$ cat src/rtl/ocd_inject_sequencer_pkg.sv
// Shared types for the debugger instruction-inject sequencer.
// Status codes, FSM states and a saturating attempt counter helper.
package ocd_inject_sequencer_pkg;

   typedef enum logic [1:0] {
      INJ_OK              = 2'd0,
      INJ_RETRY_EXHAUSTED = 2'd1,
      INJ_TIMEOUT         = 2'd2
   } inject_status_t;

   typedef enum logic [1:0] {
      IDLE    = 2'd0,
      ISSUE   = 2'd1,
      WAIT    = 2'd2,
      RESPOND = 2'd3
   } inject_seq_state_t;

   localparam int INST_W = 32;
   localparam int ATT_W  = 3;

   function automatic logic [ATT_W-1:0] sat_inc_att(logic [ATT_W-1:0] v);
      return (v == '1) ? v : v + 1'b1;
   endfunction

endpackage

$ cat src/rtl/ocd_inject_sequencer_if.sv
// Host request/response and core inject/complete/rollback bundle.
// slave = sequencer side, master = debugger host plus core side.
interface ocd_inject_sequencer_if;

   logic        req_valid;
   logic        req_ready;
   logic [31:0] req_inst;
   logic        resp_valid;
   logic        resp_ready;
   logic [1:0]  resp_status;
   logic [2:0]  resp_attempts;
   logic        ocd_halt;
   logic [31:0] ocd_inject_inst;
   logic        ocd_inject_en;
   logic        injected_complete;
   logic        injected_rollback;
   logic        busy;

   modport slave (
      input  req_valid, req_inst, resp_ready,
      input  ocd_halt, injected_complete, injected_rollback,
      output req_ready, resp_valid, resp_status, resp_attempts,
      output ocd_inject_inst, ocd_inject_en, busy
   );

   modport master (
      output req_valid, req_inst, resp_ready,
      output ocd_halt, injected_complete, injected_rollback,
      input  req_ready, resp_valid, resp_status, resp_attempts,
      input  ocd_inject_inst, ocd_inject_en, busy
   );

endinterface

$ cat src/rtl/ocd_inject_fifo.sv
// Synchronous FIFO holding pending injected instructions.
// DEPTH must be a power of two; pointers wrap naturally.
module ocd_inject_fifo #(
   parameter int DEPTH = 4,
   parameter int WIDTH = 32
) (
   input  logic             clk,
   input  logic             reset,
   input  logic             push_i,
   input  logic [WIDTH-1:0] data_i,
   input  logic             pop_i,
   output logic [WIDTH-1:0] head_o,
   output logic             full_o,
   output logic             empty_o
);

   localparam int AW = $clog2(DEPTH);
   localparam logic [AW:0] DEPTH_C = (AW+1)'(DEPTH);

   logic [WIDTH-1:0] mem_q [DEPTH];
   logic [AW-1:0]    wr_q, wr_d;
   logic [AW-1:0]    rd_q, rd_d;
   logic [AW:0]      cnt_q, cnt_d;
   logic             push_ok;
   logic             pop_ok;

   assign full_o  = (cnt_q == DEPTH_C);
   assign empty_o = (cnt_q == '0);
   assign head_o  = mem_q[rd_q];
   assign push_ok = push_i && !full_o;
   assign pop_ok  = pop_i && !empty_o;

   // Pointer and occupancy next state.
   always_comb begin
      wr_d  = push_ok ? wr_q + 1'b1 : wr_q;
      rd_d  = pop_ok ? rd_q + 1'b1 : rd_q;
      cnt_d = cnt_q;
      if (push_ok && !pop_ok) cnt_d = cnt_q + 1'b1;
      if (!push_ok && pop_ok) cnt_d = cnt_q - 1'b1;
   end

   // Pointer and occupancy registers.
   always_ff @(posedge clk or posedge reset) begin
      if (reset) begin
         wr_q  <= '0;
         rd_q  <= '0;
         cnt_q <= '0;
      end else begin
         wr_q  <= wr_d;
         rd_q  <= rd_d;
         cnt_q <= cnt_d;
      end
   end

   // Storage needs no reset; occupancy guards every read.
   always_ff @(posedge clk) begin
      if (push_ok) mem_q[wr_q] <= data_i;
   end

endmodule

$ cat src/rtl/ocd_inject_sequencer.sv
// Debugger instruction-inject sequencer with rollback reissue.
// Optional per-attempt timeout is built when OCD_INJECT_TIMEOUT_EN is defined.
module ocd_inject_sequencer
   import ocd_inject_sequencer_pkg::*;
#(
   parameter int MAX_RETRIES    = 3,
   parameter int FIFO_DEPTH     = 4,
   parameter int TIMEOUT_CYCLES = 1024
) (
   input  logic                clk,
   input  logic                reset,
   ocd_inject_sequencer_if.slave bus
);

   localparam logic [ATT_W-1:0] MAX_R = ATT_W'(MAX_RETRIES);

   inject_seq_state_t state_q, state_d;
   inject_status_t    status_q, status_d;
   logic [INST_W-1:0] cur_q, cur_d;
   logic [ATT_W-1:0]  att_q, att_d;
   logic              inj_en;
   logic              pop;
   logic              fifo_full;
   logic              fifo_empty;
   logic [INST_W-1:0] fifo_head;
   logic              resp_vld;

`ifdef OCD_INJECT_TIMEOUT_EN
   localparam int TW = $clog2(TIMEOUT_CYCLES) + 1;
   localparam logic [TW-1:0] T_LAST = TW'(TIMEOUT_CYCLES - 1);
   logic [TW-1:0] timer_q, timer_d;
`endif

   ocd_inject_fifo #(
      .DEPTH (FIFO_DEPTH),
      .WIDTH (INST_W)
   ) u_fifo (
      .clk     (clk),
      .reset   (reset),
      .push_i  (bus.req_valid),
      .data_i  (bus.req_inst),
      .pop_i   (pop),
      .head_o  (fifo_head),
      .full_o  (fifo_full),
      .empty_o (fifo_empty)
   );

   assign resp_vld            = (state_q == RESPOND);
   assign bus.req_ready       = !fifo_full;
   assign bus.resp_valid      = resp_vld;
   assign bus.resp_status     = resp_vld ? status_q : INJ_OK;
   assign bus.resp_attempts   = resp_vld ? att_q : '0;
   assign bus.ocd_inject_en   = inj_en;
   assign bus.ocd_inject_inst = inj_en ? cur_q : '0;
   assign bus.busy            = (state_q != IDLE) || !fifo_empty;

   // Next state, inject strobe and pop; rollback > complete > timeout.
   always_comb begin
      state_d  = state_q;
      status_d = status_q;
      cur_d    = cur_q;
      att_d    = att_q;
      inj_en   = 1'b0;
      pop      = 1'b0;
`ifdef OCD_INJECT_TIMEOUT_EN
      timer_d  = timer_q;
`endif
      unique case (state_q)
         IDLE: begin
            if (!fifo_empty && bus.ocd_halt) begin
               pop     = 1'b1;
               cur_d   = fifo_head;
               att_d   = '0;
               state_d = ISSUE;
            end
         end
         ISSUE: begin
            // A dropped halt stalls here rather than injecting.
            if (bus.ocd_halt) begin
               inj_en  = 1'b1;
               att_d   = sat_inc_att(att_q);
`ifdef OCD_INJECT_TIMEOUT_EN
               timer_d = '0;
`endif
               state_d = WAIT;
            end
         end
         WAIT: begin
`ifdef OCD_INJECT_TIMEOUT_EN
            timer_d = (timer_q == '1) ? timer_q : timer_q + 1'b1;
`endif
            if (bus.injected_rollback) begin
               if (att_q <= MAX_R) begin
                  state_d = ISSUE;
               end else begin
                  status_d = INJ_RETRY_EXHAUSTED;
                  state_d  = RESPOND;
               end
            end else if (bus.injected_complete) begin
               status_d = INJ_OK;
               state_d  = RESPOND;
`ifdef OCD_INJECT_TIMEOUT_EN
            end else if (timer_q == T_LAST) begin
               status_d = INJ_TIMEOUT;
               state_d  = RESPOND;
`endif
            end
         end
         RESPOND: begin
            if (bus.resp_ready) state_d = IDLE;
         end
         default: state_d = IDLE;
      endcase
   end

   // Sequencer state registers.
   always_ff @(posedge clk or posedge reset) begin
      if (reset) begin
         state_q  <= IDLE;
         status_q <= INJ_OK;
         cur_q    <= '0;
         att_q    <= '0;
`ifdef OCD_INJECT_TIMEOUT_EN
         timer_q  <= '0;
`endif
      end else begin
         state_q  <= state_d;
         status_q <= status_d;
         cur_q    <= cur_d;
         att_q    <= att_d;
`ifdef OCD_INJECT_TIMEOUT_EN
         timer_q  <= timer_d;
`endif
      end
   end

endmodule

$ cat src/flat_wrapper.sv
// flat-port wrapper written by rule: the top's interface ports become plain ports
module ocd_inject_sequencer_flat import ocd_inject_sequencer_pkg::*;
#(
   parameter int MAX_RETRIES    = 3,
   parameter int FIFO_DEPTH     = 4,
   parameter int TIMEOUT_CYCLES = 1024
)
  (clk, reset, bus_req_valid, bus_req_inst, bus_resp_ready, bus_ocd_halt, bus_injected_complete, bus_injected_rollback, bus_req_ready, bus_resp_valid, bus_resp_status, bus_resp_attempts, bus_ocd_inject_inst, bus_ocd_inject_en, bus_busy);
  ocd_inject_sequencer_if bus_i ();
  input  logic clk;
  input  logic reset;
  input wire logic [$bits(bus_i.req_valid)-1:0] bus_req_valid;
  input wire logic [$bits(bus_i.req_inst)-1:0] bus_req_inst;
  input wire logic [$bits(bus_i.resp_ready)-1:0] bus_resp_ready;
  input wire logic [$bits(bus_i.ocd_halt)-1:0] bus_ocd_halt;
  input wire logic [$bits(bus_i.injected_complete)-1:0] bus_injected_complete;
  input wire logic [$bits(bus_i.injected_rollback)-1:0] bus_injected_rollback;
  output wire logic [$bits(bus_i.req_ready)-1:0] bus_req_ready;
  output wire logic [$bits(bus_i.resp_valid)-1:0] bus_resp_valid;
  output wire logic [$bits(bus_i.resp_status)-1:0] bus_resp_status;
  output wire logic [$bits(bus_i.resp_attempts)-1:0] bus_resp_attempts;
  output wire logic [$bits(bus_i.ocd_inject_inst)-1:0] bus_ocd_inject_inst;
  output wire logic [$bits(bus_i.ocd_inject_en)-1:0] bus_ocd_inject_en;
  output wire logic [$bits(bus_i.busy)-1:0] bus_busy;
  assign bus_i.req_valid = bus_req_valid;
  assign bus_i.req_inst = bus_req_inst;
  assign bus_i.resp_ready = bus_resp_ready;
  assign bus_i.ocd_halt = bus_ocd_halt;
  assign bus_i.injected_complete = bus_injected_complete;
  assign bus_i.injected_rollback = bus_injected_rollback;
  assign bus_req_ready = bus_i.req_ready;
  assign bus_resp_valid = bus_i.resp_valid;
  assign bus_resp_status = bus_i.resp_status;
  assign bus_resp_attempts = bus_i.resp_attempts;
  assign bus_ocd_inject_inst = bus_i.ocd_inject_inst;
  assign bus_ocd_inject_en = bus_i.ocd_inject_en;
  assign bus_busy = bus_i.busy;
  ocd_inject_sequencer #(.MAX_RETRIES(MAX_RETRIES), .FIFO_DEPTH(FIFO_DEPTH), .TIMEOUT_CYCLES(TIMEOUT_CYCLES)) u_core (.clk(clk), .reset(reset), .bus(bus_i));
endmodule
$ cat config.mk
export PLATFORM = asap7
export DESIGN_NAME = ocd_inject_sequencer_flat
export DESIGN_NICKNAME = d
export VERILOG_FILES = /design/src/rtl/ocd_inject_sequencer_pkg.sv /design/src/rtl/ocd_inject_sequencer_if.sv /design/src/rtl/ocd_inject_fifo.sv /design/src/rtl/ocd_inject_sequencer.sv /design/src/flat_wrapper.sv
export SDC_FILE = /design/constraint.sdc
export NUM_CORES = 1
export LEC_CHECK = 0
export BUFFER_PORTS_ARGS = -buffer_cell BUFx4_ASAP7_75t_R
export CORE_ASPECT_RATIO = 0.7
export CORE_UTILIZATION = 50
export CORNER = WC
export CTS_CLUSTER_SIZE = 24
export DETAILED_ROUTE_END_ITERATION = 12
export PLACE_DENSITY = 0.77
export SETUP_SLACK_MARGIN = 50.0
export SLEW_MARGIN = 20
export SYNTH_ARGS = -nofsm -noshare
export SYNTH_HDL_FRONTEND = slang
export SYNTH_SLANG_ARGS = --single-unit
export TNS_END_PERCENT = 20
$ cat constraint.sdc
# times in ps, capacitances in fF
create_clock -name clk -period 820 [get_ports clk]
set_clock_uncertainty 10 [all_clocks]
set_input_delay 123 -clock clk [delete_from_list [all_inputs] [get_ports clk]]
set_output_delay 123 -clock clk [all_outputs]
set_load 0.5 [all_outputs]
; ---- Yosys cells after proc, flatten, opt, wreduce, memory -nomap -nowiden
; Memories as Yosys holds them, arrays and structs flattened. A register that Yosys moved wholly into a read port is not among the register bits.
; Index checks and enable logic that the tools add are counted.
; W data, S select, Z words.
[totals]
ff_bits = 14
ram_bits = 128
in_bits = 39
out_inout_bits = 41
elab_cells = 69
memories = 1
[classes]
n_addsub = 5
magnitude_cmp = 1
n_eq_ne = 11
mux = 25
reduce_logical = 20
[memory_table]
columns = name, depth, width, rd, rd_clocked_by_memory_dff, wr, line
row1 = u_core.u_fifo.mem_q, 4, 32, 1, 1, 1, ocd_inject_fifo.sv:20  ; logic [WIDTH-1:0] mem_q [DEPTH];
[ops]
columns = operator, n
row1 = $mux W32, 1
row2 = $mux W2, 10
row3 = $mux W3, 6
row4 = $ne A2 B2 Y1 const B, 4
row5 = $pmux W2 S4, 1
row6 = $reduce_and A4 Y1, 2
row7 = $reduce_bool A2 Y1, 4
row8 = $add A3 B1 Y3 const B, 2
row9 = $eq A3 B3 Y1 const B, 2
row10 = $mux W1, 6
row11 = $pmux W3 S2, 1
row12 = $logic_and A1 B1 Y1, 5
row13 = $add A2 B1 Y2 const B, 2
row14 = $eq A2 B2 Y1 const B, 2
row15 = $logic_not A1 Y1, 4
row16 = $le A3 B2 Y1 const B, 1
row17 = $logic_not A3 Y1, 1
row18 = $ne A3 B3 Y1 const B, 1
row19 = $reduce_and A3 Y1, 1
row20 = $sub A3 B1 Y3 const B, 1
row21 = $eq A2 B1 Y1 const B, 1
row22 = $logic_not A2 Y1, 1
row23 = $ne A2 B1 Y1 const B, 1
row24 = $reduce_and A2 Y1, 1
row25 = $logic_or A1 B1 Y1, 1

; ---- Longest topological paths before layout
; Gate-level depths: netlist of run 1.
[logic_depth]
word_depth = 10
ltp_mapped = 7
mapped_depth_nobuf = 4

; ---- By module
; A second synthesis of run 1 with hierarchy kept.
[unflattened]
cells_unflattened = 901
area_unflattened_um2 = 119.469
[by_module_without_submodules]
columns = mod, instances, cells_per_inst, area_per_inst_um2, seq_area_each_um2
row1 = ocd_inject_fifo, 1, 708, 90.906, 39.978
row2 = ocd_inject_sequencer, 1, 193, 28.562, 14.405

; ---- Worst setup path after synthesis of run 1
; Ideal clock, no wire load.
[synth_timing]
path_kind = register to output
start = register u_core.state_q[1]
end = output bus_ocd_inject_inst[0]
t_arrival_ps = 308.8
t_required_ps = 687.0
setup_slack_ps = 378.2
path_stages_with_launch = 6
path_buffers = 2
cell_sequence = DFFASRHQNx1 NAND2x1 OR2x2 BUFx2 BUFx2 NOR2x1
[synth_between]
elab_chain_len = 3
[synth_lines]
columns = item, line
row1 = "start, declared", ocd_inject_sequencer.sv:17  ; inject_seq_state_t state_q, state_d;
row2 = "start signal, assigned", ocd_inject_sequencer.sv:127  ; state_q <= state_d;
row3 = $eq A2 B1 Y1, ocd_inject_sequencer.sv:68  ; unique case (state_q)
row4 = $mux W1, ocd_inject_sequencer.sv:68
row5 = $mux W32, ocd_inject_sequencer.sv:54  ; assign bus.ocd_inject_inst = inj_en ? cur_q : '0;
row6 = "end, declared", flat_wrapper.sv:22  ; output wire logic [$bits(bus_i.ocd_inject_inst)-1:0] bus_ocd_inject_inst;
; No other way between the ends.

; ---- Worst setup path after layout of run 1
; Same ends and word-level chain as after synthesis.

==> impl_metrics.env, run 1 <==
export IMPL_max_stage_delay_ps=127
export IMPL_preCtsSetupSlack_ps=233.5
export IMPL_p_leak_nw=1492
export IMPL_fin_ws_ps=122.5
export IMPL_cts_max_path_buffers=2
export IMPL_synthDistinctLibCells=31
export IMPL_grt_pass1_wl_um=3531
export IMPL_drt_antenna_violating_nets=0
export IMPL_min_period_over_period=0.8506
export IMPL_maxSlewHeadroom=0.2694
export IMPL_p_clk_frac=0.162
export IMPL_clkLatencyLatePin_ps=126
export IMPL_grt_max_degree=86
export IMPL_viasPerCell=7.180
export IMPL_grt_ovfl_total=0
export IMPL_synth_top_area_share=0.3122
export IMPL_critPathRequiredTime_ps=687
export IMPL_path_cells="NAND2x1, OR2x2, BUFx3, NOR2x1, BUFx4"
export IMPL_die_w_um=20.48
export IMPL_synth_top_area_cell="DFFHQNx1"
export IMPL_path_clk_slew_ps=25
export IMPL_htree_levels=4
export IMPL_setup_viol=0
export IMPL_yosys_register_bits=173
export IMPL_worstMarginPinSlew_ps=233.8
export IMPL_ctsHoldBuffers=0
export IMPL_portBuffers=78
export IMPL_layout_area_overhead_vs_synth_pct=10.58
export IMPL_dp_hpwl_um=1356
export IMPL_routabilityCongestion=0.5461
export IMPL_status="finished clean"
export IMPL_cap_violations=0
export IMPL_slowest_stage="DFFASRHQNx1"
export IMPL_drtPass1Iterations=4
export IMPL_rows=47
export IMPL_switching_share=0.3310
export IMPL_layout_common_cells="INVx1, DFFHQNx1, AO21x1, NOR2x1, BUFx4"
export IMPL_grt_pass1_vias=7001
export IMPL_hold_class="input pin to async pin"
export IMPL_dieArea_sq_um=306.0
export IMPL_slew_violations=0
export IMPL_cts_sinks=173
export IMPL_post_route_util=0.5659
export IMPL_layout_commonest_cell="INVx1"
export IMPL_track_usage=0.09002
export IMPL_drt_wl_total_um=2242
export IMPL_placed_area_sq_um=125.9
export IMPL_vias=8056
export IMPL_reg2regPathDepth=4
export IMPL_coreArea_sq_um=233.7
export IMPL_rsz0062_at_grt="no"
export IMPL_syn_avg_cell_area_sq_um=0.1286
export IMPL_wl_per_cell_um=1.998
export IMPL_final_nets=1054
export IMPL_fp_dieH_um=14.94
export IMPL_critPathKind="flip-flop to primary output"
export IMPL_finalInstanceArea_sq_um=132.2
export IMPL_final_layout_size_suffix_gt1_frac=0.2665
export IMPL_drcViolationCount=0
export IMPL_reg2reg_to="u_core.u_fifo.mem_q[1][22]"
export IMPL_crit_fanout=20
export IMPL_io_pins=80
export IMPL_critPathArrivalTime_ps=564
export IMPL_syn_inst=930
export IMPL_period_needed_ps=697.5
export IMPL_hold_viol_final=0
export IMPL_pwr_share_seq=0.413
export IMPL_end_kind="primary output"
export IMPL_tns_ps=0
export IMPL_clockRootBuffer="BUFx4"
export IMPL_r2r_setup_slack_ps=265
export IMPL_yosysWarningCount=1
export IMPL_num_fill_cells=1216
export IMPL_cp_start_kind="flip-flop"
export IMPL_ys_seq_area_frac=0.4548
export IMPL_syn_area_sq_um=119.6
export IMPL_cts_setup_buffers=0
export IMPL_drt_iter0_drc=256
export IMPL_cts_tree="done"
export IMPL_reg2reg_from="u_core.u_fifo.cnt_q[1]"
export IMPL_switching_power_w=0.0003561
export IMPL_combinationalPowerShare=0.426
export IMPL_internal_power_w=0.0007183
export IMPL_powerDensity_mw_per_mm2=8137
export IMPL_cts_buffers=17
export IMPL_antenna_cells=0
export IMPL_start_util=0.5117
export IMPL_max_freq_mhz=1434
export IMPL_cts_resized=0
export IMPL_ir_worst_vdd_uv=3477
export IMPL_synthTopCellsByArea="DFFHQNx1, DFFASRHQNx1, AO21x1, NOR2x1, OA211x2"
export IMPL_p_total_w=0.001076
==> synthesized netlist by cell type <==
cell type	n
NAND2x2	3
OA211x2	70
OA21x2	35
OAI21x1	4
BUFx12f	4
AOI21x1	2
DFFHQNx1	128
BUFx3	9
DFFASRHQNx1	45
OR2x2	3
OR4x1	2
AND2x2	1
TIEHIx1	1
AND2x4	2
OR3x1	36
OR5x1	1
AO21x1	106
NOR2x1	101
XNOR2x1	1
NAND2x1	67
AND3x1	69
AO21x2	27
AND4x1	2
BUFx4f	3
BUFx2	35
TIELOx1	1
XNOR2x2	6
BUFx6f	18
NAND3x1	1
AND3x2	1
INVx1	146
==> worst max-delay path: cells and delay by family (launching register included) <==
kind / cells / cell delay [ps]
flops: 1 / 127
simple gates: 3 / 161
buf+inv: 2 / 143
==> final cells by class <==
type / count / area, sq um / area share
repair buffers: 91 / 9.579 / 0.07244
inverters: 146 / 6.430 / 0.04863
flip-flops and latches: 173 / 54.38 / 0.4113
well taps: 94 / 2.741 / 0.02073
tie cells: 46 / 2.012 / 0.01522
clock inverters: 8 / 1.006 / 0.007608
clock buffers: 24 / 4.724 / 0.03573
multi-input cells: 540 / 51.35 / 0.3884
==> metrics by stage <==
step	hold WS (ps)	std cells
final	30.84	1122
after global routing	28.67	1122
after CTS	28.68	1120
after detailed placement	72.92	1088
after global placement	69.76	1088
after floorplan	66.99	974
==> flip-flops by register name, indices dropped and copies added (netlist names) <==
register and cells:
u_core.u_fifo.mem_q 128, u_core.cur_q 32, u_core.att_q 3, u_core.u_fifo.cnt_q 3, u_core.state_q 2, u_core.u_fifo.rd_q 2
u_core.u_fifo.wr_q 2, u_core.status_q 1
==> logic make-up (layout without fill, tap and decap cells) <==
| group | after synthesis | in the layout | synth area share |
|---|---|---|---|
| AOI/OAI and AO/OA | 244 | 244 | 0.2046 |
| other | 2 | 46 | 0.0007316 |
| buffers and inverters | 215 | 269 | 0.1150 |
| xor gates and xnor gates | 7 | 7 | 0.009511 |
| DFF | 173 | 173 | 0.4548 |
| and+or+nand+nor | 289 | 289 | 0.2153 |
==> routing by layer <==
metal,global-route usage,vias to the layer above,routed length [um]
M1,-,3139,-
M2,0.2394,4333,942
M3,0.1587,538,971
M4,0.02547,46,282
M5,0.02010,0,46
M6,0,0,0
M7,0,-,0
==> worst max path at each step <==
| stage | end | startpoint |
|---|---|---|
| 6_report | bus_ocd_inject_inst[0] | u_core.state_q[1] |
| 2_1_floorplan | bus_ocd_inject_inst[0] | u_core.state_q[1] |
| 3_5_place_dp | bus_ocd_inject_inst[2] | bus_ocd_halt |
| 4_1_cts | bus_ocd_inject_inst[2] | u_core.state_q[1] |
| 3_3_place_gp | bus_ocd_inject_inst[28] | bus_ocd_halt |
| 5_1_grt | bus_ocd_inject_inst[2] | u_core.state_q[1] |
==> power by group through the flow <==
| stage | logic (W) | registers (W) | clock network (W) |
|---|---|---|---|
| after detailed placement | 0.000450 | 0.000450 | 0 |
| after global routing | 0.000484 | 0.000450 | 0.000181 |
| final | 0.000458 | 0.000444 | 0.000174 |
| after CTS | 0.000453 | 0.000444 | 0.000175 |
| after global placement | 0.000447 | 0.000449 | 0 |
| after floorplan | 0.000423 | 0.000440 | 0 |
No activity file was read; power rests on OpenSTA's default activity.
==> inputs of run 2 (changes only) <==
BUFFER_PORTS_ARGS = unset   (was -buffer_cell BUFx4_ASAP7_75t_R)
CORE_UTILIZATION = 30   (was 50)
DONT_BUFFER_PORTS = 1   (was unset)
PLACE_DENSITY = 0.52   (was 0.77)
SETUP_SLACK_MARGIN = 15.0   (was 50.0)
==> impl_metrics.env, run 2 (synthesized netlist as in run 1, its figures left out) <==
export IMPL_drt_antenna_violating_nets=0
export IMPL_final_nets=990
export IMPL_routabilityCongestion=0.5271
export IMPL_slew_violations=0
export IMPL_cts_max_path_buffers=2
export IMPL_drtPass1Iterations=3
export IMPL_hold_ws_ps=4.648
export IMPL_maxSlewHeadroom=0.2417
export IMPL_max_stage_delay_ps=125
export IMPL_setup_viol=0
export IMPL_min_period_over_period=0.8506
export IMPL_p_leak_nw=1326
export IMPL_top_register="u_core.u_fifo.mem_q"
export IMPL_worstMarginPinSlew_ps=242.6
export IMPL_wl_per_cell_um=2.358
export IMPL_start_util=0.3049
export IMPL_grt_max_degree=74
export IMPL_grt_ovfl_total=0
export IMPL_critPathKind="flip-flop to primary output"
export IMPL_fin_ws_ps=122.5
export IMPL_max_freq_mhz=1434
export IMPL_layout_commonest_cell="INVx1"
export IMPL_hold_class="input pin to flip-flop"
export IMPL_antenna_cells=0
export IMPL_finalNonFillerCells=1086
export IMPL_coreArea_sq_um=392.2
export IMPL_viasPerCell=6.989
export IMPL_crit_family="buffers and inverters"
export IMPL_rows=61
export IMPL_track_usage=0.06419
export IMPL_cts_buffers=17
export IMPL_cp_start_kind="flip-flop"
export IMPL_rsz0062_at_grt="no"
export IMPL_slowest_stage="DFFASRHQNx1"
export IMPL_die_w_um=25.86
export IMPL_ir_worst_vdd_uv=2343
export IMPL_cap_violations=0
export IMPL_multi_input_area_sq_um=51.35
export IMPL_portBuffers=0
export IMPL_seq_area_sq_um=54.38
export IMPL_largestRegisters="u_core.u_fifo.mem_q x128, u_core.cur_q x32"
export IMPL_grt_pass1_vias=6600
export IMPL_preCtsSetupSlack_ps=234.5
export IMPL_period_needed_ps=697.5
export IMPL_dieArea_sq_um=483.7
export IMPL_end_kind="primary output"
export IMPL_drcViolationCount=0
export IMPL_cts_setup_buffers=0
export IMPL_clockRootBuffer="BUFx8"
export IMPL_crit_fanout=21
export IMPL_ctsHoldBuffers=1
export IMPL_drt_wl_total_um=2561
export IMPL_critPathRequiredTime_ps=687
export IMPL_cts_sinks=173
export IMPL_drt_iter0_drc=166
export IMPL_vias=7590
export IMPL_io_pins=80
export IMPL_clkLatencyLatePin_ps=118
export IMPL_path_cells="NAND2x1, OR2x2, BUFx2, INVx1"
export IMPL_p_total_w=0.001085
export IMPL_tns_ps=0
export IMPL_largest_reg_flops=128
export IMPL_hold_viol_final=0
export IMPL_status="finished clean"
export IMPL_grt_pass1_wl_um=3771
export IMPL_layout_area_overhead_vs_synth_pct=5.999
export IMPL_dp_hpwl_um=1584
export IMPL_num_fill_cells=1883
export IMPL_final_layout_size_suffix_gt1_frac=0.2178
export IMPL_powerDensity_mw_per_mm2=8557
export IMPL_cts_resized=0
export IMPL_cts_tree="done"
export IMPL_fp_dieH_um=18.70
export IMPL_htree_levels=4
export IMPL_path_clk_slew_ps=20
export IMPL_critPathArrivalTime_ps=564
export IMPL_layout_common_cells="INVx1, DFFHQNx1, AO21x1, NOR2x1, OA211x2"
export IMPL_worst_path_buf_inv=2
export IMPL_placedCellCount=1039
run 2: cell count changes in the layout (fill, tap and decap cells not counted), sizes merged:
cell	previous run	this run
BUF	115	54
CKINVDC	1	0
INV	153	151
run 2: final timing paths:
path	from	endpoint	slack, ps	cells past startpoint
worst max-delay path	u_core.state_q[1]	bus_ocd_inject_en	123	4
worst min-delay path	bus_req_inst[28]	u_core.u_fifo.mem_q[3][28]	5	1
worst max register to register	u_core.u_fifo.cnt_q[0]	u_core.u_fifo.mem_q[1][28]	259	4
worst min register to register	u_core.u_fifo.mem_q[1][6]	u_core.u_fifo.mem_q[1][6]	71	1
max in group asynchronous	reset	u_core.u_fifo.cnt_q[2]	603	3
min in group asynchronous	reset	u_core.status_q[0]	22	2
run 2: per-stage QoR:
| stage | utilization | cell area (sq um) |
|---|---|---|
| after global routing | 0.3231 | 126.7 |
| final | 0.3231 | 126.7 |
| after floorplan | - | 121.5 |
| after global placement | 0.3030 | 118.9 |
| after detailed placement | 0.3030 | 118.9 |
| after CTS | 0.3205 | 125.7 |
run 2: per-layer routing:
metal  track usage  wire (um)
M2          0.1706       1258
M3          0.1006       1001
M4         0.01909        179
M5         0.02979        122
M6               0          0
M7               0          0
run 2: final cells by class:
type / instances / area share
tie cells: 46 / 0.01587
inverters: 146 / 0.05085
multi-input cells: 540 / 0.4052
well taps: 122 / 0.02807
flip-flops and latches: 173 / 0.4291
clock buffers: 27 / 0.05073
clock inverters: 5 / 0.002876
repair buffers: 27 / 0.01737
run 2: power breakdown:
| part | internal, W | switching, W | leakage [nW] |
|---|---|---|---|
| registers | 0.000376 | 0.0000694 | 499 |
| logic | 0.000225 | 0.000206 | 686 |
| clock network | 0.000129 | 0.0000792 | 141 |
| total | 0.000729 | 0.000354 | 1330 |
==> inputs of run 3 (changes only) <==
--- a/config.mk
+++ b/config.mk
@@ -18,2 +18,4 @@
 export SYNTH_HDL_FRONTEND = slang
+export SYNTH_HIERARCHICAL = 1
+export SYNTH_MINIMUM_KEEP_SIZE = 0
 export SYNTH_SLANG_ARGS = --single-unit
==> constraint.sdc (replaced) <==
# times in ps, capacitances in fF
create_clock -name clk -period 820 [get_ports clk]
set_clock_uncertainty 10 [all_clocks]
set_input_delay 41 -clock clk [delete_from_list [all_inputs] [get_ports clk]]
set_output_delay 41 -clock clk [all_outputs]
set_load 0.5 [all_outputs]
==> impl_metrics.env, run 3 <==
export IMPL_start_util=0.3046
export IMPL_synth_top_area_cell="DFFHQNx1"
export IMPL_critPathArrivalTime_ps=548
export IMPL_htree_levels=4
export IMPL_crit_start="u_core/state_q[1]"
export IMPL_cts_buffers=17
export IMPL_antenna_cells=0
export IMPL_p_leak_nw=1532
export IMPL_worstMarginPinSlew_ps=236.3
export IMPL_crit_fanout=27
export IMPL_yosys_register_bits=173
export IMPL_cts_max_path_buffers=2
export IMPL_path_clk_slew_ps=21
export IMPL_wl_m3_um=982
export IMPL_drt_wl_total_um=2511
export IMPL_synthTopCellsByArea="DFFHQNx1, DFFASRHQNx1, NOR2x1, AO21x1, NAND2x1"
export IMPL_largest_reg_flops=128
export IMPL_cts_setup_buffers=0
export IMPL_die_w_um=25.85
export IMPL_final_layout_size_suffix_gt1_frac=0.3547
export IMPL_period_needed_ps=599.3
export IMPL_io_pins=80
export IMPL_reg2reg_from="u_core/u_fifo/cnt_q[0]"
export IMPL_cts_tree="done"
export IMPL_postSynth_topFlopCell="DFFHQNx1"
export IMPL_syn_inst=901
export IMPL_ctsHoldBuffers=161
export IMPL_synthTopCellsByCount="NOR2x1, DFFHQNx1, AO21x1"
export IMPL_coreArea_sq_um=392.2
export IMPL_ir_worst_vdd_uv=2253
export IMPL_rsz0062_at_grt="no"
export IMPL_layout_area_overhead_vs_synth_pct=17.37
export IMPL_cts_resized=0
export IMPL_dieArea_sq_um=483.3
export IMPL_fp_dieH_um=18.70
export IMPL_critPathRequiredTime_ps=769
export IMPL_wl_m4_um=130
export IMPL_grt_pass1_wl_um=3842
export IMPL_drt_iter0_drc=197
export IMPL_synth_top_area_share=0.3124
export IMPL_dp_hpwl_um=1533
export IMPL_routabilityCongestion=0.5408
export IMPL_largestRegisters="u_core/u_fifo/mem_q x128, u_core/cur_q x32"
export IMPL_maxSlewHeadroom=0.2616
export IMPL_grt_ovfl_total=0
export IMPL_r2r_setup_slack_ps=274
export IMPL_slew_violations=0
export IMPL_grt_pass1_vias=7142
export IMPL_track_usage=0.06389
export IMPL_final_nets=1117
export IMPL_drt_antenna_violating_nets=0
export IMPL_syn_area_sq_um=119.5
export IMPL_p_total_w=0.001181
export IMPL_min_to="u_core/u_fifo/mem_q[1][29]"
export IMPL_wl_per_cell_um=2.070
export IMPL_hold_viol_final=0
export IMPL_cp_start_kind="flip-flop"
export IMPL_hold_depth=4
export IMPL_cts_sinks=173
export IMPL_finalNonFillerCells=1213
export IMPL_wl_m2_um=1343
export IMPL_clkLatencyLatePin_ps=116
export IMPL_status="finished clean"
export IMPL_layout_common_cells="BUFx2, NOR2x1, DFFHQNx1, AO21x1, NAND2x1"
export IMPL_end_kind="primary output"
export IMPL_syn_avg_cell_area_sq_um=0.1326
export IMPL_critPathKind="flip-flop to primary output"
export IMPL_viasPerCell=6.493
export IMPL_rows=61
export IMPL_top_register="u_core/u_fifo/mem_q"
export IMPL_drtPass1Iterations=3
export IMPL_top_layer="M5"
export IMPL_vias=7876
export IMPL_max_freq_mhz=1669
export IMPL_async_flop_share=0.2601
export IMPL_powerDensity_mw_per_mm2=8422
export IMPL_drcViolationCount=0
export IMPL_yosysWarningCount=34
export IMPL_yosysMostFrequentCell="NOR2x1"
export IMPL_hold_class="input pin to flip-flop"
export IMPL_setup_viol=0
export IMPL_portBuffers=0
export IMPL_tns_ps=0
export IMPL_synthDistinctLibCells=29
export IMPL_reg2reg_to="u_core/u_fifo/mem_q[1][11]"
export IMPL_ys_seq_area_frac=0.4552
export IMPL_clockRootBuffer="BUFx8"
export IMPL_grt_max_degree=102
export IMPL_reg2regPathDepth=4
export IMPL_layout_commonest_cell="BUFx2"
export IMPL_min_period_over_period=0.7308
export IMPL_placedCellCount=1009
export IMPL_hold_start="bus_req_inst[29]"
export IMPL_cap_violations=0
## run 3: changes by cell type after synthesis, sizes merged, moves of 4 or more
cell,before,now
OR3,36,8
XNOR2,7,3
OA211,70,39
AO21,133,164
AOI21,2,6
INV,146,84
AND3,70,38
NOR2,101,136
OA21,35,66
NAND2,70,102
## run 3: through the flow
step,utilization,setup slack [ps],area [sq um],hold WS (ps)
after global placement,0.3023,283.7,118.6,18.37
after CTS,0.3530,214.6,138.5,0.2310
final,0.3575,220.7,140.2,3.668
after global routing,0.3575,189.5,140.2,0.3123
after floorplan,-,314.3,121.3,25.51
after detailed placement,0.3023,276.7,118.6,19.00
## run 3: final cells by class
cell class | instances | area [sq um]
fillers | 1910 | 252.0
clock inverters | 10 | 1.691
tie cells | 46 | 2.012
well taps | 122 | 3.558
multi-input cells | 574 | 53.81
repair buffers | 182 | 14.54
flip-flops and latches | 173 | 54.38
inverters | 84 | 3.747
clock buffers | 22 | 6.474
## run 3: critical path, stage by stage (launching register included)
cell         delay, ps
DFFASRHQNx1        135
NAND2x2             44
OR2x2              122
BUFx2               94
NOR2x1              27
## run 3: report_power, final
group	internal [W]	leakage [nW]	switching, W	total [W]
combinational	0.000276	868	0.000228	0.000505
clock	0.000139	159	0.0000891	0.000228
sequential	0.000375	504	0.0000727	0.000448
total	0.000789	1530	0.000390	0.00118
## run 3: kinds of logic (layout without fill, tap and decap cells)
kind of cell           Yosys count  after routing  share of synthesized area
AO/OA/AOI/OAI                  279            279                     0.2304
XOR/XNOR                         4              4                   0.005370
buffers and inverters          151            298                    0.09324
flip-flops                     173            173                     0.4552
other                            3             46                   0.001098
AND/OR/NAND/NOR                291            291                     0.2147
## run 3: worst max-delay path by stage
stage                                            end  depth (start not counted)
after CTS                    bus_ocd_inject_inst[24]                          4
after floorplan               u_core/u_fifo/cnt_q[2]                          9
final                        bus_ocd_inject_inst[24]                          4
after global placement    u_core/u_fifo/mem_q[1][12]                          4
after detailed placement  u_core/u_fifo/mem_q[1][12]                          4
after global routing         bus_ocd_inject_inst[24]                          4
## run 3: per-layer routing
layer | GRT usage | up-vias
M5 | 0.01731 | 0
M3 | 0.1020 | 283
M6 | 0 | 0
M7 | 0 | -
M1 | - | 3234
M2 | 0.1776 | 4298
M4 | 0.01957 | 61
